**src/rtl/touch_pio_capture.sv**
```systemverilog
`default_nettype none
// ============================================================================
// touch_pio_capture : synchronised, debounced input PIO with sticky change
// flag, 16-bit change counter and level IRQ behind an Avalon-MM slave.
// Revision 1.0 - initial release
// ============================================================================
module touch_pio_capture #(
    parameter int DATA_W      = 12,
    parameter int SYNC_STAGES = 2,
    parameter int STABLE_CNT  = 4
) (
    input  logic              clk,
    input  logic              reset_n,
    input  logic [1:0]        address,
    input  logic              chipselect,
    input  logic              write_n,
    input  logic [31:0]       writedata,
    input  logic [DATA_W-1:0] in_port,
    output logic [31:0]       readdata,
    output logic              irq
);

    localparam int             CNT_W   = $clog2(STABLE_CNT + 1);
    localparam logic [CNT_W-1:0] CNT_MAX = CNT_W'(STABLE_CNT);

    localparam logic [1:0] ADDR_DATA   = 2'd0;
    localparam logic [1:0] ADDR_IRQ_EN = 2'd1;
    localparam logic [1:0] ADDR_FLAG   = 2'd2;
    localparam logic [1:0] ADDR_COUNT  = 2'd3;

    generate
        if (DATA_W < 1 || DATA_W > 32) begin : g_bad_data_w
            $error("touch_pio_capture: DATA_W must be 1..32");
        end
        if (SYNC_STAGES < 2) begin : g_bad_sync_stages
            $error("touch_pio_capture: SYNC_STAGES must be >= 2");
        end
        if (STABLE_CNT < 1) begin : g_bad_stable_cnt
            $error("touch_pio_capture: STABLE_CNT must be >= 1");
        end
    endgenerate

    logic [SYNC_STAGES-1:0][DATA_W-1:0] sync_q;
    logic [DATA_W-1:0]                  synced;
    logic [DATA_W-1:0]                  cand;
    logic [CNT_W-1:0]                   cnt;
    logic [DATA_W-1:0]                  stable;
    logic                               change_evt;

    logic                               irq_en;
    logic                               change_flag;
    logic [15:0]                        change_count;

    logic                               wr_en;
    logic                               wr_irq_en;
    logic                               wr_flag_clr;
    logic                               wr_count_clr;
    logic [31:0]                        read_mux;
    logic                               unused_writedata;

    // ------------------------------------------------------------------
    // Input synchroniser: stage 0 captures the asynchronous pins.
    // ------------------------------------------------------------------
    always_ff @(posedge clk or negedge reset_n) begin
        if (!reset_n) begin
            sync_q <= '0;
        end else begin
            sync_q <= {sync_q[SYNC_STAGES-2:0], in_port};
        end
    end

    assign synced = sync_q[SYNC_STAGES-1];

    // ------------------------------------------------------------------
    // Debouncer: a candidate must be seen STABLE_CNT+1 times in a row.
    // ------------------------------------------------------------------
    always_ff @(posedge clk or negedge reset_n) begin
        if (!reset_n) begin
            cand <= '0;
            cnt  <= '0;
        end else if (synced != cand) begin
            cand <= synced;
            cnt  <= '0;
        end else if (cnt != CNT_MAX) begin
            cnt  <= cnt + CNT_W'(1);
        end
    end

    assign change_evt = (cnt == CNT_MAX) && (cand != stable);

    always_ff @(posedge clk or negedge reset_n) begin
        if (!reset_n) begin
            stable <= '0;
        end else if (change_evt) begin
            stable <= cand;
        end
    end

    // ------------------------------------------------------------------
    // Register writes
    // ------------------------------------------------------------------
    assign wr_en        = chipselect && !write_n;
    assign wr_irq_en    = wr_en && (address == ADDR_IRQ_EN);
    assign wr_flag_clr  = wr_en && (address == ADDR_FLAG) && writedata[0];
    assign wr_count_clr = wr_en && (address == ADDR_COUNT);

    assign unused_writedata = ^writedata[31:1];

    always_ff @(posedge clk or negedge reset_n) begin
        if (!reset_n) begin
            irq_en <= 1'b0;
        end else if (wr_irq_en) begin
            irq_en <= writedata[0];
        end
    end

    // A change event on the same edge as a clear leaves the flag set.
    always_ff @(posedge clk or negedge reset_n) begin
        if (!reset_n) begin
            change_flag <= 1'b0;
        end else if (change_evt) begin
            change_flag <= 1'b1;
        end else if (wr_flag_clr) begin
            change_flag <= 1'b0;
        end
    end

    // A clear coinciding with an event counts that event.
    always_ff @(posedge clk or negedge reset_n) begin
        if (!reset_n) begin
            change_count <= 16'd0;
        end else if (wr_count_clr) begin
            change_count <= change_evt ? 16'd1 : 16'd0;
        end else if (change_evt) begin
            change_count <= change_count + 16'd1;
        end
    end

    // ------------------------------------------------------------------
    // Read path: always registered from the addressed register.
    // ------------------------------------------------------------------
    always_comb begin
        read_mux = '0;
        case (address)
            ADDR_DATA:   read_mux[DATA_W-1:0] = stable;
            ADDR_IRQ_EN: read_mux[0]          = irq_en;
            ADDR_FLAG:   read_mux[0]          = change_flag;
            ADDR_COUNT:  read_mux[15:0]       = change_count;
            default:     read_mux             = '0;
        endcase
    end

    always_ff @(posedge clk or negedge reset_n) begin
        if (!reset_n) begin
            readdata <= 32'd0;
            irq      <= 1'b0;
        end else begin
            readdata <= read_mux;
            irq      <= change_flag && irq_en;
        end
    end

endmodule
`default_nettype wire

```
**config.mk**
```make
export PLATFORM = ihp-sg13g2
export DESIGN_NAME = touch_pio_capture
export DESIGN_NICKNAME = d
export VERILOG_FILES = /design/src/rtl/touch_pio_capture.sv
export SDC_FILE = /design/constraint.sdc
export NUM_CORES = 1
export LEC_CHECK = 0
export BUFFER_PORTS_ARGS = -buffer_cell sg13g2_buf_2
export CAP_MARGIN = 15
export CORE_ASPECT_RATIO = 2
export CORE_MARGIN = 20
export CORE_UTILIZATION = 55
export DETAILED_ROUTE_END_ITERATION = 8
export PLACE_DENSITY = 0.83
export REMOVE_ABC_BUFFERS = 1
export SETUP_SLACK_MARGIN = 0.02
export SYNTH_ARGS = -nofsm -noshare
export SYNTH_HDL_FRONTEND = slang
export SYNTH_SLANG_ARGS = --single-unit
```
**constraint.sdc**
```tcl
create_clock -name clk -period 3.1 [get_ports clk]
set_clock_uncertainty 0.15 [all_clocks]
set_input_delay 0 -clock clk [delete_from_list [all_inputs] [get_ports clk]]
set_output_delay 0 -clock clk [all_outputs]
set_load 0.02 [all_outputs]
```
==> out/summary.txt, run 1 <==
non-filler cells, final - 377
max frequency - 558 MHz
Slew headroom - 84.4%
largest net degree at the start of global routing - 17
top_reg_cell synth - dfrbpq_1
Cell Chain, Critical Path - nand4_1 > nor3_2 > buf_1 > nand4_1 > or3_1 > a21oi_1
pre-CTS WS - 1.36 ns
nets - 419
crit path capture type - flip-flop
failing checks - max-fanout violations
Clock H-tree levels - 4
multi-input combinational cell area - 0.00177 mm2
diodes inserted - 0
FILL cells - 446
port buffer count - 35
routed wire length - 9820 um
Min Clock Period, post-route - 1.79 ns
DRC - 0
GRT Util Overall - 6.55%
max-cap viol count - 0
most common cell in the synthesized netlist - dfrbpq_1
Final Hold Vio Count - 0
WS Path Type - reg2reg
Final ANT Viol Nets - 0
Layout Utilization - 70.0%
RSZ-0062 raised after global routing - no
Critical Path RT - 3.11 ns
I/O pin count - 83
Tightest Hold Check Type - in2reg
post-route setup slack - 1.31 ns
sequential power share - 56.1%
Rows - 39
Gate power share - 3.6%
Worst-Margin Slew - 0.392 ns
Clock Pin Slew Worst Setup and Hold Paths - 0.03 ns
dpl hpwl - 7080 um
DRT Pass-1 Iters - 4
worst hold slack - 0.0212 ns
vias in the first global route - 2,253
Finish-stage setup viols - 0
First DRT Iteration DRCs - 120
deepest clock path buffer count - 2
GRT overflow - 0
setup TNS - 0 ns
Syn Inst Count - 293
internal power - 2370 uW
ranking of synthesized cells by area - dfrbpq_1 66%, xor2_1 5.7%, mux2_1 4.0%
Root Driver - buf_8
Starting Density - 57.3%
max-fanout violation count - 1
Area Growth Syn to Fin - 22.1%
CTS resizes - 0
Critical Path Most Common Cell - nand4_1
# Taps - 0
slowest cell delay on critical path - 0.39 ns
share of cells above drive strength 1 - 14.9%
Pleak - 0.279 uW
top cell type's share of synthesized area - 65.7%
Cells after DPL - 329
syn_area_per_cell - 21.9 um2
cts bufs inserted - 17
area of the die - 0.0224 mm2
vias after detailed routing - 2,203
sw frac - 14.7%
Peak VDD IR - 4000 uV
clock share of power - 40.3%
CTS sink count - 86
Switch Pwr - 407 uW
Synth area leader - dfrbpq_1
Die Height - 193 um
outcome - finished, violations left
Buf/Inv on CP - 1
critical path's top delay family - simple AND/OR/NAND/NOR gates
mapped cell area - 0.00641 mm2
area of the core - 0.0112 mm2
initial antenna violation count - 0
Die W - 116 um
slowest CP cell - nand4_1
crit path max fanout - 7
top cells by count, synth - 86 x dfrbpq_1, 34 x buf_1, 25 x xor2_1, 16 x inv_1, 15 x o21ai_1
#FFs+latches synth - 86
Clock Latency Late Sink - 0.29 ns
vias per std cell - 5.84
Period Utilization, post-route - 57.8%
CTS tree - built
Cell Pwr Density - 354 mW/mm2
library cells used by synthesis - 29
global placer's final weighted congestion - 0.564
pins over their slew limit - 0
register area - 0.00421 mm2
Arr. time, crit path - 1.80 ns
CP Launch Type - flip-flop
Routed wire per std cell - 26.0 um
Yosys warning count - 1
Seq/Total Area, Yosys - 65.7%
first-pass GRT wire length - 15,500 um
## path summary, 6_finish.rpt
path	start	end	slack, ns	depth (start not counted)
min in group asynchronous	reset_n	synced[6]	0.12	2
worst min-delay path	in_port[8]	sync_q[8]	0.02	2
max in group asynchronous	reset_n	cnt[2]	1.80	6
worst max register to register	change_count[1]	change_count[7]	1.31	6
worst max-delay path	change_count[1]	change_count[7]	1.31	6
worst min register to register	sync_q[10]	synced[10]	0.04	0
## stage by stage
| stage | instance area (um2) | total power [uW] |
|---|---|---|
| 2_1_floorplan | 6180 | 1600 |
| 3_5_place_dp | 6680 | 1640 |
| 4_1_cts | 7830 | 2790 |
| 3_3_place_gp | 6680 | 1640 |
| 5_1_grt | 7830 | 2850 |
| 6_report | 7830 | 2770 |
## power groups by stage
stage / registers (uW) / logic [uW] / clock network, uW
final: 1560 / 99.4 / 1120
after global routing: 1560 / 109 / 1180
after CTS: 1560 / 96.9 / 1130
after detailed placement: 1570 / 75.2 / 0
after global placement: 1570 / 72.4 / 0
after floorplan: 1570 / 34.0 / 0
## final cells by class
class,count,area share [%]
clock buffers,17,9.57
clock inverters,10,0.695
inverters,16,1.11
multi-input cells,151,22.6
flip-flops and latches,86,53.8
tie cells,16,1.48
repair buffers,81,10.8
## sequential cells by signal, summed over array words and instances (netlist names)
name	flops
cand	12
readdata	16
sync_q	12
change_count	16
irq_en	1
stable	12
change_flag	1
irq	1
cnt	3
synced	12
## per-layer routing
| layer | track usage [%] | wire, um | share of wire [%] | vias to the layer above |
|---|---|---|---|---|
| Metal5 | 0 | 0 | 0 | - |
| Metal4 | 0.347 | 599 | 6.1 | 0 |
| Metal3 | 7.68 | 3350 | 34 | 69 |
| Metal2 | 20.0 | 5870 | 60 | 947 |
| Metal1 | - | - | - | 1187 |
## worst register-to-register path: stages (launching register included)
cell and delay, ns:
dfrbpq_1 0.25, nand4_1 0.39, nor3_2 0.29, buf_1 0.18
nand4_1 0.17, or3_1 0.16, a21oi_1 0.07
## kinds of logic after synthesis
family / after synthesis / share of synthesized area [%]
other cells: 1 / 0.113
buf+inv: 55 / 6.60
flops: 86 / 65.7
mux: 15 / 4.56
compound gates: 40 / 5.97
simple gates: 69 / 10.9
xor+xnor: 27 / 6.12
## timing repair
item / in CTS / in global routing
endpoints found under the hold margin: 30 / 0
setup buffers: 0 / 0
hold buffers: 21 / 0
## placed cells by master, fill, tap and decap left out, drive strengths merged
cell type    instances
and3                 1
nand3                8
or3                 10
a21oi               14
nand3b               3
o21ai               15
dfrbpq              86
buf                 77
nor2b                1
xor2                25
nor3                 3
mux4                 1
nand2b               3
nor4                 7
nand2                8
nand4                8
and2                 8
mux2                14
tielo               16
a22oi               11
inv                 26
nor2                 9
xnor2                2
dlygate4sd3         21
Note: power is estimated with default switching activity, not from simulation.
==> run 2, diff against run 1 <==
--- a/config.mk
+++ b/config.mk
@@ -5,13 +5,14 @@
 export SDC_FILE = /design/constraint.sdc
 export NUM_CORES = 1
 export LEC_CHECK = 0
+export ABC_AREA = 1
 export BUFFER_PORTS_ARGS = -buffer_cell sg13g2_buf_2
 export CAP_MARGIN = 15
 export CORE_ASPECT_RATIO = 2
 export CORE_MARGIN = 20
-export CORE_UTILIZATION = 55
+export CORE_UTILIZATION = 53
 export DETAILED_ROUTE_END_ITERATION = 8
-export PLACE_DENSITY = 0.83
+export PLACE_DENSITY = 0.81
 export REMOVE_ABC_BUFFERS = 1
 export SETUP_SLACK_MARGIN = 0.02
 export SYNTH_ARGS = -nofsm -noshare
==> constraint.sdc (replaced) <==
create_clock -name clk -period 1.7 [get_ports clk]
set_clock_uncertainty 0.15 [all_clocks]
set_input_delay 0 -clock clk [delete_from_list [all_inputs] [get_ports clk]]
set_output_delay 0 -clock clk [all_outputs]
set_load 0.02 [all_outputs]
==> run 2 against run 1 <==
The flow still finishes with violations (max-fanout violations). Die area up 1.6%. Core utilization down 2.8 points. Largest power group unchanged. Non-clock buffer count unchanged. Final cell count up 6.1%. Critical path type unchanged. Routed wire length down 4.2%. Final area down 0.35%.
==> out/summary.txt, run 2 <==
outcome - finished, violations left
failing checks - max-fanout violations
I/O pin count - 83
CTS tree - built
initial antenna violation count - 0
biggest regs - change_count (16), readdata (16)
Cell Chain, Critical Path - xnor2_1 > nand2_1 > nor2_1 > nand3_1 > nand2_2 > buf_1 > nor3_1 > nor3_1
Final ANT Viol Nets - 0
most common cell in the synthesized netlist - dfrbpq_1
share of cells above drive strength 1 - 14.0%
Final Hold Vio Count - 0
RSZ-0062 raised after global routing - no
pins over their slew limit - 0
Rows - 40
top cell type's share of synthesized area - 66.8%
Finish-stage setup viols - 0
slowest CP cell - dfrbpq_1
crit path capture type - flip-flop
Pleak - 0.301 uW
Critical Path RT - 1.70 ns
port buffer count - 35
reg2reg start - cand[4]
vias in the first global route - 2,253
Slew headroom - 87.8%
worst hold slack - 0.0205 ns
deepest clock path buffer count - 2
max-cap viol count - 0
Placement Cell Area - 0.00664 mm2
Buf/Inv on CP - 1
routed wire length - 9410 um
diodes inserted - 0
Die W - 117 um
max frequency - 698 MHz
# Taps - 0
Clock Pin Slew Worst Setup and Hold Paths - 0.03 ns
GRT Util Overall - 6.27%
cts bufs inserted - 17
Synth area leader - dfrbpq_1
Seq/Total Area, Yosys - 66.8%
CTS resizes - 0
Root Driver - buf_8
First DRT Iteration DRCs - 98
Routed wire per std cell - 23.5 um
Critical Path Most Common Cell - nor3_1
top cells by count, synth - 86 x dfrbpq_1, 32 x nand2_1, 32 x nor2_1, 31 x buf_1, 23 x inv_1
crit path launch - cand[4]
Worst path depth - 8
WHS Endpoint - sync_q[3]
post-CTS setup-driven buffer insertion count - 0
Hold Crit Depth - 2
post-route setup slack - 0.268 ns
Worst-Margin Slew - 0.305 ns
nets - 442
Die Height - 194 um
area of the core - 0.0116 mm2
reg2reg end - change_count[5]
Min Clock Period, post-route - 1.43 ns
crit path max fanout - 8
Clock Latency Late Sink - 0.29 ns
commonest cells after routing, fill and taps aside - 86 x dfrbpq_1, 35 x buf_2, 33 x inv_1
setup TNS - 0 ns
area of the die - 0.0228 mm2
WS Path Type - reg2reg
largest net degree at the start of global routing - 17
mapped cell area - 0.00631 mm2
FF-to-FF path depth - 8
CTS Hold Bufs - 21
DRT Pass-1 Iters - 4
Yosys warning count - 1
Area Growth Syn to Fin - 23.6%
#FFs+latches synth - 86
slowest cell delay on critical path - 0.21 ns
max-fanout violation count - 1
GRT overflow - 0
global placer's final weighted congestion - 0.577
Arr. time, crit path - 1.43 ns
first-pass GRT wire length - 15,000 um
r2r setup slk - 0.27 ns
vias after detailed routing - 2,207
CTS sink count - 86
CP Launch Type - flip-flop
hold_sp - in_port[3]
FILL cells - 524
critical path's top delay family - simple AND/OR/NAND/NOR gates
DRC - 0
Design Area, Final - 0.00780 mm2
Starting Density - 54.3%
Syn Inst Count - 310
most common library cell in the layout ignoring fill and taps - dfrbpq_1
syn_area_per_cell - 20.4 um2
top_reg_cell synth - dfrbpq_1
Peak VDD IR - 5800 uV
dpl hpwl - 7060 um
Period Utilization, post-route - 84.2%
Clock H-tree levels - 4
Cell Pwr Density - 645 mW/mm2
ranking of synthesized cells by area - dfrbpq_1 67%, xnor2_1 4.1%, mux2_1 3.7%
pre-CTS WS - 0.263 ns
library cells used by synthesis - 26
vias per std cell - 5.52
Tightest Hold Check Type - in2reg
run 2: cells by family (layout without fill, tap and decap cells):
family | after synthesis | after routing | synth area share, %
XOR/XNOR | 26 | 26 | 5.98
AND/OR/NAND/NOR | 113 | 113 | 14.8
AO/OA/AOI/OAI | 15 | 15 | 2.24
multiplexers | 13 | 13 | 3.74
buffers and inverters | 56 | 131 | 6.30
other | 1 | 16 | 0.115
flip-flops | 86 | 86 | 66.8
run 2: cell type report:
type                    count  area (um2)  area share [%]
repair buffers             81         851            10.9
clock inverters            10        54.4           0.698
tie cells                  16         116            1.49
flip-flops and latches     86        4210            54.0
clock buffers              17         749            9.61
inverters                  23         125            1.61
multi-input cells         167        1690            21.7
run 2: worst max-delay path by stage:
stage	to
final	change_count[5]
after global routing	change_count[5]
after CTS	stable[4]
after detailed placement	stable[4]
after global placement	stable[4]
after floorplan	change_count[15]
run 2: metrics by stage:
stage	instances	power (uW)	utilization [%]
2_1_floorplan	292	2900	-
3_3_place_gp	351	2970	57.2
3_5_place_dp	351	2980	57.2
4_1_cts	399	5060	67.0
5_1_grt	400	5170	67.2
6_report	400	5030	67.2
run 2: routing by layer:
metal / routed length, um / GRT usage (%)
Metal2: 5590 / 18.7
Metal3: 3370 / 7.99
Metal5: 1 / 0
Metal4: 446 / 0
run 2: where the power goes:
group	internal [uW]	switching (uW)
Clock	1420	611
Combinational	83.5	90.1
Sequential	2790	29.1
